--- src/rtl/butterfly_stage_sequencer_if.sv ---
// Bundle of the sequencer's control, read-address and write-address signals.
// The sequencer drives the master side; the memory/crossbar side uses the slave modport.
interface butterfly_stage_sequencer_if #(
    parameter int unsigned N_LOG2 = 10
);
    logic                i_START;
    logic                i_INVERSE;
    logic                i_STALL;
    logic                o_BUSY;
    logic                o_DONE;
    logic [3:0]          o_STAGE;
    logic [9:0]          o_STRIDE;
    logic                o_RD_EN;
    logic [N_LOG2-3:0]   o_RD_ADDR1;
    logic [N_LOG2-3:0]   o_RD_ADDR2;
    logic                o_WR_EN;
    logic [N_LOG2-3:0]   o_WR_ADDR1;
    logic [N_LOG2-3:0]   o_WR_ADDR2;

    modport master (
        input  i_START, i_INVERSE, i_STALL,
        output o_BUSY, o_DONE, o_STAGE, o_STRIDE,
        output o_RD_EN, o_RD_ADDR1, o_RD_ADDR2,
        output o_WR_EN, o_WR_ADDR1, o_WR_ADDR2
    );

    modport slave (
        output i_START, i_INVERSE, i_STALL,
        input  o_BUSY, o_DONE, o_STAGE, o_STRIDE,
        input  o_RD_EN, o_RD_ADDR1, o_RD_ADDR2,
        input  o_WR_EN, o_WR_ADDR1, o_WR_ADDR2
    );
endinterface

--- src/rtl/butterfly_stage_sequencer.sv ---
// Sequences all N_LOG2 radix-2 stages: one two-row read per cycle, writes replayed through a
// PIPE_LAT-deep delay line, and a drain between stages so no stage reads rows still in flight.
module butterfly_stage_sequencer #(
    parameter int unsigned N_LOG2   = 10,
    parameter int unsigned PIPE_LAT = 4
) (
    input  logic                          i_CLK,
    input  logic                          i_RESET,
    butterfly_stage_sequencer_if.master   io_BUS
);
    localparam int unsigned AW = N_LOG2 - 2;
    localparam int unsigned PW = (N_LOG2 > 3) ? N_LOG2 - 3 : 1;
    localparam int unsigned NP = 1 << (N_LOG2 - 3);

    typedef enum logic [1:0] {StIdle, StRun, StDrain, StDone} state_t;

    state_t          r_state, w_state;
    logic [3:0]      r_stage, w_stage;
    logic [PW-1:0]   r_pair, w_pair;
    logic            r_inverse, w_inverse;

    logic            r_dl_vld [PIPE_LAT];
    logic [AW-1:0]   r_dl_a1  [PIPE_LAT];
    logic [AW-1:0]   r_dl_a2  [PIPE_LAT];

    logic            w_issue;
    logic            w_others;
    logic            w_last_wr;
    logic [3:0]      w_slog;
    logic [3:0]      w_b;
    logic [9:0]      w_stride;
    logic [AW-1:0]   w_mask;
    logic [AW-1:0]   w_p_ext;
    logic [AW-1:0]   w_a1;
    logic [AW-1:0]   w_a2;

    assign w_issue = (r_state == StRun);

    // Stride exponent; rows pair up RS = max(stride/4, 1) apart.
    assign w_slog   = r_inverse ? (4'(N_LOG2 - 1) - r_stage) : r_stage;
    assign w_b      = (w_slog < 4'd2) ? 4'd0 : (w_slog - 4'd2);
    assign w_stride = 10'(1) << w_slog;

    // Insert a zero at bit b of the pair counter to get the top row.
    assign w_p_ext = AW'(r_pair);
    assign w_mask  = (AW'(1) << w_b) - AW'(1);
    assign w_a1    = ((w_p_ext & ~w_mask) << 1) | (w_p_ext & w_mask);
    assign w_a2    = w_a1 + (AW'(1) << w_b);

    always_comb begin
        w_others = 1'b0;
        for (int i = 0; i < int'(PIPE_LAT) - 1; i++) begin
            w_others = w_others | r_dl_vld[i];
        end
    end

    assign w_last_wr = r_dl_vld[PIPE_LAT-1] && !w_others;

    always_ff @(posedge i_CLK) begin
        if (i_RESET) begin
            r_state   <= StIdle;
            r_stage   <= '0;
            r_pair    <= '0;
            r_inverse <= 1'b0;
        end else begin
            r_state   <= w_state;
            r_stage   <= w_stage;
            r_pair    <= w_pair;
            r_inverse <= w_inverse;
        end
    end

    always_comb begin
        w_state   = r_state;
        w_stage   = r_stage;
        w_pair    = r_pair;
        w_inverse = r_inverse;
        if (!io_BUS.i_STALL) begin
            unique case (r_state)
                StIdle: begin
                    if (io_BUS.i_START) begin
                        w_state   = StRun;
                        w_stage   = '0;
                        w_pair    = '0;
                        w_inverse = io_BUS.i_INVERSE;
                    end
                end
                StRun: begin
                    if (r_pair == PW'(NP - 1)) begin
                        w_state = StDrain;
                        w_pair  = '0;
                    end else begin
                        w_pair = r_pair + PW'(1);
                    end
                end
                StDrain: begin
                    if (w_last_wr) begin
                        if (r_stage == 4'(N_LOG2 - 1)) begin
                            w_state = StDone;
                        end else begin
                            w_state = StRun;
                            w_stage = r_stage + 4'd1;
                        end
                    end
                end
                StDone: begin
                    w_state = StIdle;
                end
                default: begin
                    w_state = StIdle;
                end
            endcase
        end
    end

    always_ff @(posedge i_CLK) begin
        if (i_RESET) begin
            for (int i = 0; i < int'(PIPE_LAT); i++) begin
                r_dl_vld[i] <= 1'b0;
                r_dl_a1[i]  <= '0;
                r_dl_a2[i]  <= '0;
            end
        end else if (!io_BUS.i_STALL) begin
            r_dl_vld[0] <= w_issue;
            r_dl_a1[0]  <= w_issue ? w_a1 : '0;
            r_dl_a2[0]  <= w_issue ? w_a2 : '0;
            for (int i = 1; i < int'(PIPE_LAT); i++) begin
                r_dl_vld[i] <= r_dl_vld[i-1];
                r_dl_a1[i]  <= r_dl_a1[i-1];
                r_dl_a2[i]  <= r_dl_a2[i-1];
            end
        end
    end

    assign io_BUS.o_BUSY     = (r_state != StIdle);
    assign io_BUS.o_DONE     = (r_state == StDone);
    assign io_BUS.o_STAGE    = (w_issue || r_state == StDrain) ? r_stage : 4'd0;
    assign io_BUS.o_STRIDE   = (w_issue || r_state == StDrain) ? w_stride : 10'd0;
    assign io_BUS.o_RD_EN    = w_issue && !io_BUS.i_STALL;
    assign io_BUS.o_RD_ADDR1 = w_issue ? w_a1 : '0;
    assign io_BUS.o_RD_ADDR2 = w_issue ? w_a2 : '0;
    assign io_BUS.o_WR_EN    = r_dl_vld[PIPE_LAT-1] && !io_BUS.i_STALL;
    assign io_BUS.o_WR_ADDR1 = r_dl_vld[PIPE_LAT-1] ? r_dl_a1[PIPE_LAT-1] : '0;
    assign io_BUS.o_WR_ADDR2 = r_dl_vld[PIPE_LAT-1] ? r_dl_a2[PIPE_LAT-1] : '0;

endmodule

--- src/flat_wrapper.sv ---
// flat-port wrapper written by rule: the top's interface ports become plain ports
module butterfly_stage_sequencer_flat 
#(
    parameter int unsigned N_LOG2   = 10,
    parameter int unsigned PIPE_LAT = 4
)
  (i_CLK, i_RESET, io_BUS_i_START, io_BUS_i_INVERSE, io_BUS_i_STALL, io_BUS_o_BUSY, io_BUS_o_DONE, io_BUS_o_STAGE, io_BUS_o_STRIDE, io_BUS_o_RD_EN, io_BUS_o_RD_ADDR1, io_BUS_o_RD_ADDR2, io_BUS_o_WR_EN, io_BUS_o_WR_ADDR1, io_BUS_o_WR_ADDR2);
  butterfly_stage_sequencer_if #(.N_LOG2(N_LOG2)) io_BUS_i ();
  input  logic i_CLK;
  input  logic i_RESET;
  input wire logic [$bits(io_BUS_i.i_START)-1:0] io_BUS_i_START;
  input wire logic [$bits(io_BUS_i.i_INVERSE)-1:0] io_BUS_i_INVERSE;
  input wire logic [$bits(io_BUS_i.i_STALL)-1:0] io_BUS_i_STALL;
  output wire logic [$bits(io_BUS_i.o_BUSY)-1:0] io_BUS_o_BUSY;
  output wire logic [$bits(io_BUS_i.o_DONE)-1:0] io_BUS_o_DONE;
  output wire logic [$bits(io_BUS_i.o_STAGE)-1:0] io_BUS_o_STAGE;
  output wire logic [$bits(io_BUS_i.o_STRIDE)-1:0] io_BUS_o_STRIDE;
  output wire logic [$bits(io_BUS_i.o_RD_EN)-1:0] io_BUS_o_RD_EN;
  output wire logic [$bits(io_BUS_i.o_RD_ADDR1)-1:0] io_BUS_o_RD_ADDR1;
  output wire logic [$bits(io_BUS_i.o_RD_ADDR2)-1:0] io_BUS_o_RD_ADDR2;
  output wire logic [$bits(io_BUS_i.o_WR_EN)-1:0] io_BUS_o_WR_EN;
  output wire logic [$bits(io_BUS_i.o_WR_ADDR1)-1:0] io_BUS_o_WR_ADDR1;
  output wire logic [$bits(io_BUS_i.o_WR_ADDR2)-1:0] io_BUS_o_WR_ADDR2;
  assign io_BUS_i.i_START = io_BUS_i_START;
  assign io_BUS_i.i_INVERSE = io_BUS_i_INVERSE;
  assign io_BUS_i.i_STALL = io_BUS_i_STALL;
  assign io_BUS_o_BUSY = io_BUS_i.o_BUSY;
  assign io_BUS_o_DONE = io_BUS_i.o_DONE;
  assign io_BUS_o_STAGE = io_BUS_i.o_STAGE;
  assign io_BUS_o_STRIDE = io_BUS_i.o_STRIDE;
  assign io_BUS_o_RD_EN = io_BUS_i.o_RD_EN;
  assign io_BUS_o_RD_ADDR1 = io_BUS_i.o_RD_ADDR1;
  assign io_BUS_o_RD_ADDR2 = io_BUS_i.o_RD_ADDR2;
  assign io_BUS_o_WR_EN = io_BUS_i.o_WR_EN;
  assign io_BUS_o_WR_ADDR1 = io_BUS_i.o_WR_ADDR1;
  assign io_BUS_o_WR_ADDR2 = io_BUS_i.o_WR_ADDR2;
  butterfly_stage_sequencer #(.N_LOG2(N_LOG2), .PIPE_LAT(PIPE_LAT)) u_core (.i_CLK(i_CLK), .i_RESET(i_RESET), .io_BUS(io_BUS_i));
endmodule
--- config.mk ---
export PLATFORM = asap7
export DESIGN_NAME = butterfly_stage_sequencer_flat
export DESIGN_NICKNAME = d
export VERILOG_FILES = /design/src/rtl/butterfly_stage_sequencer_if.sv /design/src/rtl/butterfly_stage_sequencer.sv /design/src/flat_wrapper.sv
export SDC_FILE = /design/constraint.sdc
export NUM_CORES = 1
export LEC_CHECK = 0
export ABC_AREA = 1
export BUFFER_PORTS_ARGS = -buffer_cell BUFx2_ASAP7_75t_R
export CAP_MARGIN = 25
export CORE_MARGIN = 1.5
export CORE_UTILIZATION = 55
export CORNER = WC
export DETAILED_ROUTE_END_ITERATION = 10
export GPL_ROUTABILITY_DRIVEN = 0
export HOLD_SLACK_MARGIN = 12.0
export PLACE_DENSITY_LB_ADDON = 0.12
export SETUP_SLACK_MARGIN = 5.0
export SLEW_MARGIN = 0
export SYNTH_ARGS = -nofsm -noshare
export SYNTH_HDL_FRONTEND = slang
export SYNTH_SLANG_ARGS = --single-unit
--- constraint.sdc ---
# times in ps, capacitances in fF
create_clock -name i_CLK -period 745 [get_ports i_CLK]
set_input_delay 74.5 -clock i_CLK [delete_from_list [all_inputs] [get_ports i_CLK]]
set_output_delay 74.5 -clock i_CLK [all_outputs]
set_load 2 [all_outputs]
==> impl_metrics.tcl, run 1 <==
set metrics [dict create \
    status "completed" \
    finalCritPeriodShare_pct 92.59 \
    synth_simple_gate_area_share_pct 20.84 \
    synth_comb_area_leader "compound AO/OA/AOI/OAI gates" \
    synth_nets 407 \
    cts_buffer_depth 2 \
    overflow 0 \
    yosysMostFrequentCell "DFFHQNx1" \
    initialDrtViolationCount 73 \
    crit_type "register to primary output" \
    syn_inst 402 \
    grt.m2_usage_pct 16.57 \
    fillers 559 \
    register_area_um2 23.91 \
    wl_per_cell_um 1.981 \
    maxCapViolCount 0 \
    die_w_um 13.12 \
    cts_tree "done" \
    ys_warn_count 1 \
    synth-main-ff-cell "DFFHQNx1" \
    multi_input_area_um2 27.95 \
    hpwl_um 772.6 \
    start_kind "register" \
    grt_util_m3_pct 14.83 \
    start_util_pct 55.82 \
    syn2layout_area_growth_pct 9.710 \
    synth_top_cell_by_area "DFFHQNx1" \
    wl_m4_um 63 \
    hold_class "primary input to register" \
    drt-m2-wl_um 424 \
    cts_buffers 9 \
    tightest_slew_ps 194.9 \
    rsz0062_at_grt "false" \
    required_ps 671 \
    placementRows 37 \
    drc_errors 0 \
    synth_top_area_share_pct 42.47 \
    fmax_mhz 1450 \
    nets 448 \
    synth_fa_ha_area_share_pct 0 \
    wl_um 1034 \
    netlist_area_um2 56.31 \
    slew_viol_final 0 \
    final_cell_area_um2 61.78 \
    dr.pass1.iters 2 \
    ant_nets 0 \
    cts.sinks 82 \
    end_kind "primary output" \
    ys_seq_area_share_pct 42.47 \
    slew_headroom_pct 39.10 \
    synth_common_cells "82 x DFFHQNx1, 51 x OAI22x1, 43 x NOR2x1" \
    synth_compound_area_share_pct 27.34 \
    powerDensity_nw_per_um2 3013 \
    port_buffers 54 \
    clock_latency_ps 100 \
    synth_xor_area_share_pct 1.450 \
    core_um2 100.9 \
    grt_pass1_wl_um 1697 \
    placed_cell_area_um2 60.35 \
    ios 55 \
    finalHoldViolCount 0 \
    final_layout_size_suffix_gt1_share_pct 28.57 \
    p_leak_nw 778.7 \
    postSynth.asyncResetShare_pct 0 \
    fin_total_pwr_mw 0.1862 \
    cts_hold_buffers 0 \
    min_period_ps 689.8 \
    ys_top_cells_by_area "DFFHQNx1 42%, OAI22x1 13%, NOR2x1 6.7%, OAI21x1 5.0%, INVx1 3.0%" \
    crit_path_max_fanout 12 \
    avgSynthCellArea_um2 0.1401 \
    critPathArrivalTime_ps 615 \
    ys_types 33 \
    setup_viol 0 \
    grt_pass1_vias 3326 \
    postCtsSetupBuffers 0 \
    grt_max_degree 36 \
    viasPerCell 6.918 \
    cts-root-buf "BUFx2" \
    ys_ff_latch 82 \
    ir_worst_vdd_v 0.001438 \
    tns_ps 0 \
    cts_resized 0 \
    dieArea_um2 172.1 \
    n_antenna_cell 0 \
    die_y_um 13.12 \
    grtUsagem4_pct 1.914 \
    cts_max_level 3 \
    grt_usage_pct 7.352 \
    clkTransAtPathRegs_ps 64 \
    fin_skew_ps 11.00 \
    wl_m3_um 514 \
    vias 3611 \
    top_usage_layer "M2" \
]
-- area by class of cell --
type	instances	share of cell area [%]
multi-input cells	248	45.24
flip-flops and latches	82	38.71
repair buffers	58	6.986
well taps	74	3.493
inverters	44	3.375
clock buffers	13	1.747
clock inverters	3	0.4484
-- where the power goes --
part	internal, mW	total [mW]	switching [mW]
combinational	0.00816	0.0267	0.0180
sequential	0.104	0.106	0.00217
clock	0.0189	0.0535	0.0346
-- layout by cell type (no fill, tap or decap), types with 4 or more instances in the layout --
cell type and n:
NAND2x2 4, INVx3 4, BUFx2 68, NAND2x1 17
OA21x2 12, OAI22x1 51, AND2x2 15, OAI21x1 24
NOR2x1 43, NOR2x2 5, AO22x1 4, OR3x1 8
AO21x1 13, AND3x1 16, DFFHQNx1 82, INVx1 36
INVx2 5, AND4x1 5, AOI21x1 10
-- metrics by stage --
step	hold slack (ps)	utilization, %	setup WS, ps	cells
floorplan	74.59	-	324.0	402
global placement	77.45	59.82	196.4	505
detailed placement	77.44	59.82	178.6	505
CTS	12.52	61.16	54.97	521
global route	18.16	61.24	20.40	522
finish	24.21	61.24	55.19	522
-- logic make-up after synthesis --
logic type      count (synthesis)
compound gates                122
xor+xnor                        5
buf+inv                        72
flops                          82
simple gates                  121
-- state kept, by name, indices dropped and copies added (netlist names) --
name and flops:
u_core.r_dl_a1 32, u_core.r_dl_vld 4, u_core.r_inverse 1, u_core.r_state 2
u_core.r_dl_a2 32, u_core.r_stage 4, u_core.r_pair 7
-- final timing paths --
path                                      startpoint              endpoint  slack [ps]  depth (start not counted)
worst max register to register     u_core.r_state[1]      u_core.r_pair[6]         249                          6
worst max-delay path               u_core.r_state[1]    io_BUS_o_STRIDE[3]          55                          6
worst min register to register  u_core.r_dl_a1[0][7]  u_core.r_dl_a1[1][7]          70                          1
worst min-delay path                         i_RESET     u_core.r_state[0]          24                          2
-- per-layer routing --
layer,part of all wire (%),vias to the layer above
M7,0,-
M6,0,0
M5,3.1,0
M4,6.1,41
M3,50,161
M2,41,1965
M1,-,1444
-- worst max-delay path, stage by stage (launching register included) --
cell	delay (ps)
DFFHQNx1	145
INVx2	43
NOR2x1	79
NOR2x1	87
INVx1	67
AND4x1	58
BUFx2	35
(Power assumes the default switching activity.)
==> inputs of run 2 (changes only) <==
--- a/config.mk
+++ b/config.mk
@@ -5,9 +5,9 @@
 export SDC_FILE = /design/constraint.sdc
 export NUM_CORES = 1
 export LEC_CHECK = 0
-export ABC_AREA = 1
 export BUFFER_PORTS_ARGS = -buffer_cell BUFx2_ASAP7_75t_R
 export CAP_MARGIN = 25
+export CORE_ASPECT_RATIO = 0.7
 export CORE_MARGIN = 1.5
 export CORE_UTILIZATION = 55
 export CORNER = WC
==> impl_metrics.tcl, run 2 <==
set metrics [dict create \
    synth_simple_gate_area_share_pct 22.84 \
    tns_ps 0 \
    synth_top_area_share_pct 36.90 \
    viasPerCell 7.616 \
    placed_cell_area_um2 63.00 \
    yosysMostFrequentCell "BUFx2" \
    crit_path_max_fanout 16 \
    wl_m4_um 121 \
    hpwl_um 862 \
    netSwitchingFraction_pct 24.39 \
    fillers 623 \
    fmax_mhz 1458 \
    die_w_um 15.97 \
    pwr-share-clk_pct 38.1 \
    synth_nets 544 \
    slew_headroom_pct 22.47 \
    initialDrtViolationCount 142 \
    dieArea_um2 192.9 \
    worst_path_dominant_cell_family "simple AND/OR/NAND/NOR gates" \
    powerDensity_nw_per_um2 3537 \
    status "completed" \
    wl_per_cell_um 2.122 \
    ys_ff_latch 82 \
    cts.sinks 82 \
    synth_xor_area_share_pct 0.4950 \
    end_kind "primary output" \
    critPathArrivalTime_ps 612 \
    netlist_area_um2 64.79 \
    top_regs "u_core.r_dl_a1: 32 flops, u_core.r_dl_a2: 32 flops, u_core.r_pair: 7 flops" \
    vias 4379 \
    start_util_pct 56.11 \
    port_buffers 54 \
    clock_latency_ps 93 \
    finalCritPeriodShare_pct 92.09 \
    cts_buffers 9 \
    cts_max_level 3 \
    hold_class "primary input to register" \
    ys_types 32 \
    n_antenna_cell 0 \
    crit_type "register to primary output" \
    cts-root-buf "BUFx4" \
    wl_m3_um 537 \
    ios 55 \
    cts_hold_buffers 0 \
    ant_nets 0 \
    final_cell_mix "82 x DFFHQNx1, 64 x NAND2x1, 62 x OA211x2" \
    fin_skew_ps 7.143 \
    placementRows 33 \
    postSynth.asyncResetShare_pct 0 \
    power.internal_mw 0.1746 \
    maxCapViolCount 0 \
    start_kind "register" \
    drt-m2-wl_um 529 \
    grt_pass1_vias 3851 \
    syn_inst 539 \
    nets 509 \
    grt_max_degree 57 \
    grt_pass1_wl_um 1919 \
    avgSynthCellArea_um2 0.1202 \
    rsz0062_at_grt "false" \
    synth-main-ff-cell "DFFHQNx1" \
    power_frac_comb_pct 13.6 \
    cts_resized 0 \
    cts_buffer_depth 2 \
    drc_errors 0 \
    ys_top_cells_by_area "DFFHQNx1 37%, OA211x2 11%, BUFx2 11%, NAND2x1 8.6%, NOR2x1 4.2%" \
    p_leak_nw 845.1 \
    core_um2 115.5 \
    finalHoldViolCount 0 \
    critical_path_buf_inv_count 1 \
    die_y_um 12.08 \
    path_cells "NAND2x1 > OR3x1 > OAI21x1 > AO222x2 > OA21x2 > BUFx2" \
    synth_compound_area_share_pct 23.76 \
    synth_top_cell_by_area "DFFHQNx1" \
    final_common_cell "DFFHQNx1" \
    p_sw_mw 0.05657 \
    ys_seq_area_share_pct 36.90 \
    required_ps 671 \
    ir_worst_vdd_v 0.001364 \
    ys_warn_count 1 \
    tightest_slew_ps 248.1 \
    grt_usage_pct 7.497 \
    syn2layout_area_growth_pct 1.237 \
    crit_path_top_delay_cell "DFFHQNx1" \
    synth_fa_ha_area_share_pct 0 \
    min_period_ps 686.0 \
    setup_viol 0 \
    final_layout_size_suffix_gt1_share_pct 37.72 \
    synth_comb_area_leader "compound AO/OA/AOI/OAI gates" \
    postCtsSetupBuffers 0 \
    synth_common_cells "95 x BUFx2, 82 x DFFHQNx1, 64 x NAND2x1" \
    cts_tree "done" \
    seq_power_share_pct 48.3 \
    clkTransAtPathRegs_ps 37 \
    final_cell_area_um2 65.60 \
    dr.pass1.iters 4 \
    critical_path.max_stage_delay_ps 154 \
    wl_um 1220 \
    slew_viol_final 0 \
    overflow 0 \
]
run 2: cell types whose count changed in the layout (fill, tap and decap cells not counted), moves of 7 or more:
cell / previous run / this run
AND2x2: 15 / 22
AO32x1: 3 / 13
AOI21x1: 10 / 3
BUFx2: 68 / 57
BUFx4: 0 / 9
INVx1: 36 / 50
NAND2x1: 17 / 64
NOR2x1: 43 / 31
OA211x2: 2 / 62
OA21x2: 12 / 19
OAI21x1: 24 / 8
OAI22x1: 51 / 4
run 2: layout make-up:
type	instances	area [um^2]	share of cell area (%)
Tap cell	66	1.925	2.934
Sequential cell	82	23.91	36.45
Timing Repair Buffer	59	4.345	6.624
Clock buffer	16	2.595	3.956
Inverter	52	2.304	3.512
Multi-Input combinational cell	300	30.52	46.52
run 2: logic make-up (layout without fill, tap and decap cells):
kind of cell / Yosys count / count (layout)
AOI/OAI and AO/OA: 134 / 134
xor gates and xnor gates: 2 / 2
and+or+nand+nor: 164 / 164
buffers and inverters: 157 / 127
DFF: 82 / 82
run 2: final timing paths:
| kind | start | to | slack (ps) | depth (start not counted) |
|---|---|---|---|---|
| worst max-delay path | u_core.r_stage[1] | io_BUS_o_RD_ADDR2[4] | 59 | 6 |
| worst min-delay path | i_RESET | u_core.r_dl_a1[0][0] | 17 | 2 |
| worst max register to register | u_core.r_stage[1] | u_core.r_dl_a2[0][7] | 237 | 5 |
| worst min register to register | u_core.r_dl_a1[0][6] | u_core.r_dl_a1[0][6] | 78 | 1 |
run 2: through the flow:
step / util, % / hold slack, ps / worst slack [ps] / power (mW) / cells
floorplan: - / 75.23 / 310.5 / 0.1476 / 539
global placement: 54.56 / 77.96 / 183.0 / 0.1472 / 559
detailed placement: 54.56 / 78.30 / 174.5 / 0.1472 / 559
CTS: 56.81 / 15.95 / 65.55 / 0.2326 / 575
global route: 56.81 / 15.64 / 34.85 / 0.2379 / 575
finish: 56.81 / 16.79 / 58.97 / 0.2320 / 575
run 2: power by group through the flow:
| stage | combinational (mW) | sequential, mW | clock [mW] |
|---|---|---|---|
| CTS | 0.0313 | 0.112 | 0.0892 |
| finish | 0.0314 | 0.112 | 0.0885 |
| floorplan | 0.0334 | 0.114 | 0 |
| global route | 0.0330 | 0.112 | 0.0925 |
| global placement | 0.0311 | 0.116 | 0 |
| detailed placement | 0.0311 | 0.116 | 0 |
run 2: worst reg2reg max path: cells and delay by family (launching register included):
family	cells	stage delay [ps]
flip-flops	1	154
AND/OR/NAND/NOR	4	287
AO/OA/AOI/OAI	1	46
run 2: layer usage:
| layer | vias up | global-route usage, % | part of all wire [%] |
|---|---|---|---|
| M1 | 1689 | - | - |
| M2 | 2373 | 18.90 | 43 |
| M3 | 273 | 13.15 | 44 |
| M4 | 44 | 3.010 | 9.9 |
| M5 | 0 | 1.658 | 2.5 |
| M6 | 0 | 0 | 0 |
| M7 | - | 0 | 0 |
==> inputs of run 3 (changes only) <==
--- a/config.mk
+++ b/config.mk
@@ -5,13 +5,13 @@
 export SDC_FILE = /design/constraint.sdc
 export NUM_CORES = 1
 export LEC_CHECK = 0
-export BUFFER_PORTS_ARGS = -buffer_cell BUFx2_ASAP7_75t_R
 export CAP_MARGIN = 25
 export CORE_ASPECT_RATIO = 0.7
 export CORE_MARGIN = 1.5
 export CORE_UTILIZATION = 55
 export CORNER = WC
 export DETAILED_ROUTE_END_ITERATION = 10
+export DONT_BUFFER_PORTS = 1
 export GPL_ROUTABILITY_DRIVEN = 0
 export HOLD_SLACK_MARGIN = 12.0
 export PLACE_DENSITY_LB_ADDON = 0.12
==> impl_metrics.tcl, run 3 (synthesis gave the netlist of run 2 again) <==
set metrics [dict create \
    slew_viol_final 0 \
    cts_buffers 9 \
    dr.pass1.iters 4 \
    hpwl_um 846.9 \
    placementRows 33 \
    seq_power_share_pct 52.3 \
    core_um2 115.5 \
    clock_latency_ps 95 \
    cts.sinks 82 \
    viasPerCell 7.951 \
    slew_headroom_pct 37.77 \
    tightest_slew_ps 199.1 \
    register_area_um2 23.91 \
    cts_buffer_depth 2 \
    ir_worst_vdd_v 0.001400 \
    p_sw_mw 0.05807 \
    rsz0062_at_grt "false" \
    finalHoldViolCount 0 \
    dieArea_um2 192.9 \
    path_cells "NAND2x1 > OR3x1 > OAI21x1 > AO222x2 > OA21x2" \
    maxCapViolCount 0 \
    netSwitchingFraction_pct 27.11 \
    fin_total_pwr_mw 0.2142 \
    crit_type "register to primary output" \
    grt_pass1_wl_um 1987 \
    fillers 630 \
    finalCritPeriodShare_pct 89.92 \
    cts_max_level 3 \
    hold_class "primary input to register" \
    r2r-start "u_core.r_stage[1]" \
    status "completed" \
    wl_um 1306 \
    port_buffers 0 \
    holdWs_ps 17.00 \
    grt_usage_pct 8.047 \
    vias 4230 \
    ios 55 \
    grt_pass1_vias 3713 \
    top_regs "u_core.r_dl_a1: 32 flops, u_core.r_dl_a2: 32 flops, u_core.r_pair: 7 flops" \
    power.internal_mw 0.1554 \
    final_common_cell "DFFHQNx1" \
    worst_path_dominant_cell_family "compound AO/OA/AOI/OAI gates" \
    cts_tree "done" \
    fmax_mhz 1493 \
    die_y_um 12.08 \
    required_ps 671 \
    min_period_ps 669.9 \
    tns_ps 0 \
    initialDrtViolationCount 138 \
    final_cell_area_um2 61.85 \
    critical_path.max_stage_delay_ps 156 \
    pwr-share-clk_pct 34.1 \
    crit_path_top_delay_cell "DFFHQNx1" \
    power_frac_comb_pct 13.6 \
    clkTransAtPathRegs_ps 42 \
    die_w_um 15.97 \
    p_leak_nw 732.5 \
    powerDensity_nw_per_um2 3463 \
    critPathArrivalTime_ps 595 \
    nets 466 \
    fin_util_pct 53.56 \
    cts_resized 0 \
    final_cell_mix "82 x DFFHQNx1, 64 x NAND2x1, 62 x OA211x2" \
    end_kind "primary output" \
    multi_input_area_um2 30.52 \
    crit_start "u_core.r_stage[1]" \
    critical_path_buf_inv_count 0 \
    final_layout_size_suffix_gt1_share_pct 31.97 \
    syn2layout_area_growth_pct -4.546 \
    start_util_pct 56.11 \
    overflow 0 \
    placed_cell_area_um2 58.87 \
    hold_start "i_RESET" \
    fin_skew_ps 7.778 \
    start_kind "register" \
    crit_path_max_fanout 16 \
    grt_max_degree 53 \
    ant_nets 0 \
    cts-root-buf "BUFx4" \
    drc_errors 0 \
    setup_viol 0 \
    wl_per_cell_um 2.455 \
    n_antenna_cell 0 \
]
run 3: timing repair:
| action | CTS | global route |
|---|---|---|
| setup buffers | 0 | 0 |
| hold buffers | 11 | 2 |
| endpoints found under the hold margin | 32 | 3 |
run 3: routing by layer:
layer / vias to the layer above / GRT usage, % / wire length (um)
M1: 1603 / - / -
M2: 2291 / 21.40 / 578
M3: 280 / 12.80 / 529
M4: 56 / 3.010 / 147
M5: 0 / 2.497 / 50
M6: 0 / 0 / 0
M7: - / 0 / 0
run 3: power groups by stage:
| stage | sequential (mW) | clock [mW] | combinational, mW |
|---|---|---|---|
| 2_1_floorplan | 0.114 | 0 | 0.0334 |
| 3_3_place_gp | 0.116 | 0 | 0.0267 |
| 3_5_place_dp | 0.116 | 0 | 0.0268 |
| 4_1_cts | 0.112 | 0.0738 | 0.0288 |
| 5_1_grt | 0.112 | 0.0769 | 0.0306 |
| 6_report | 0.112 | 0.0731 | 0.0292 |
run 3: layout make-up:
class	count	area share (%)
clock inverter	4	0.5658
timing repair buffer	16	1.886
multi-input combinational	300	49.34
tap	66	3.112
inverter	52	3.725
clock buffer	12	2.711
sequential	82	38.66
run 3: through the flow:
step / instances / setup WS [ps]
after CTS: 530 / 83.63
after global placement: 503 / 209.8
after detailed placement: 503 / 192.2
final: 532 / 75.10
after global routing: 532 / 55.43
after floorplan: 539 / 310.5
run 3: worst paths after layout:
kind / to / cells past startpoint / slack (ps)
max: io_BUS_o_RD_ADDR2[4] / 5 / 75
min: u_core.r_state[1] / 2 / 17
max reg2reg: u_core.r_dl_a2[0][7] / 5 / 230
min reg2reg: u_core.r_dl_a1[0][2] / 1 / 78
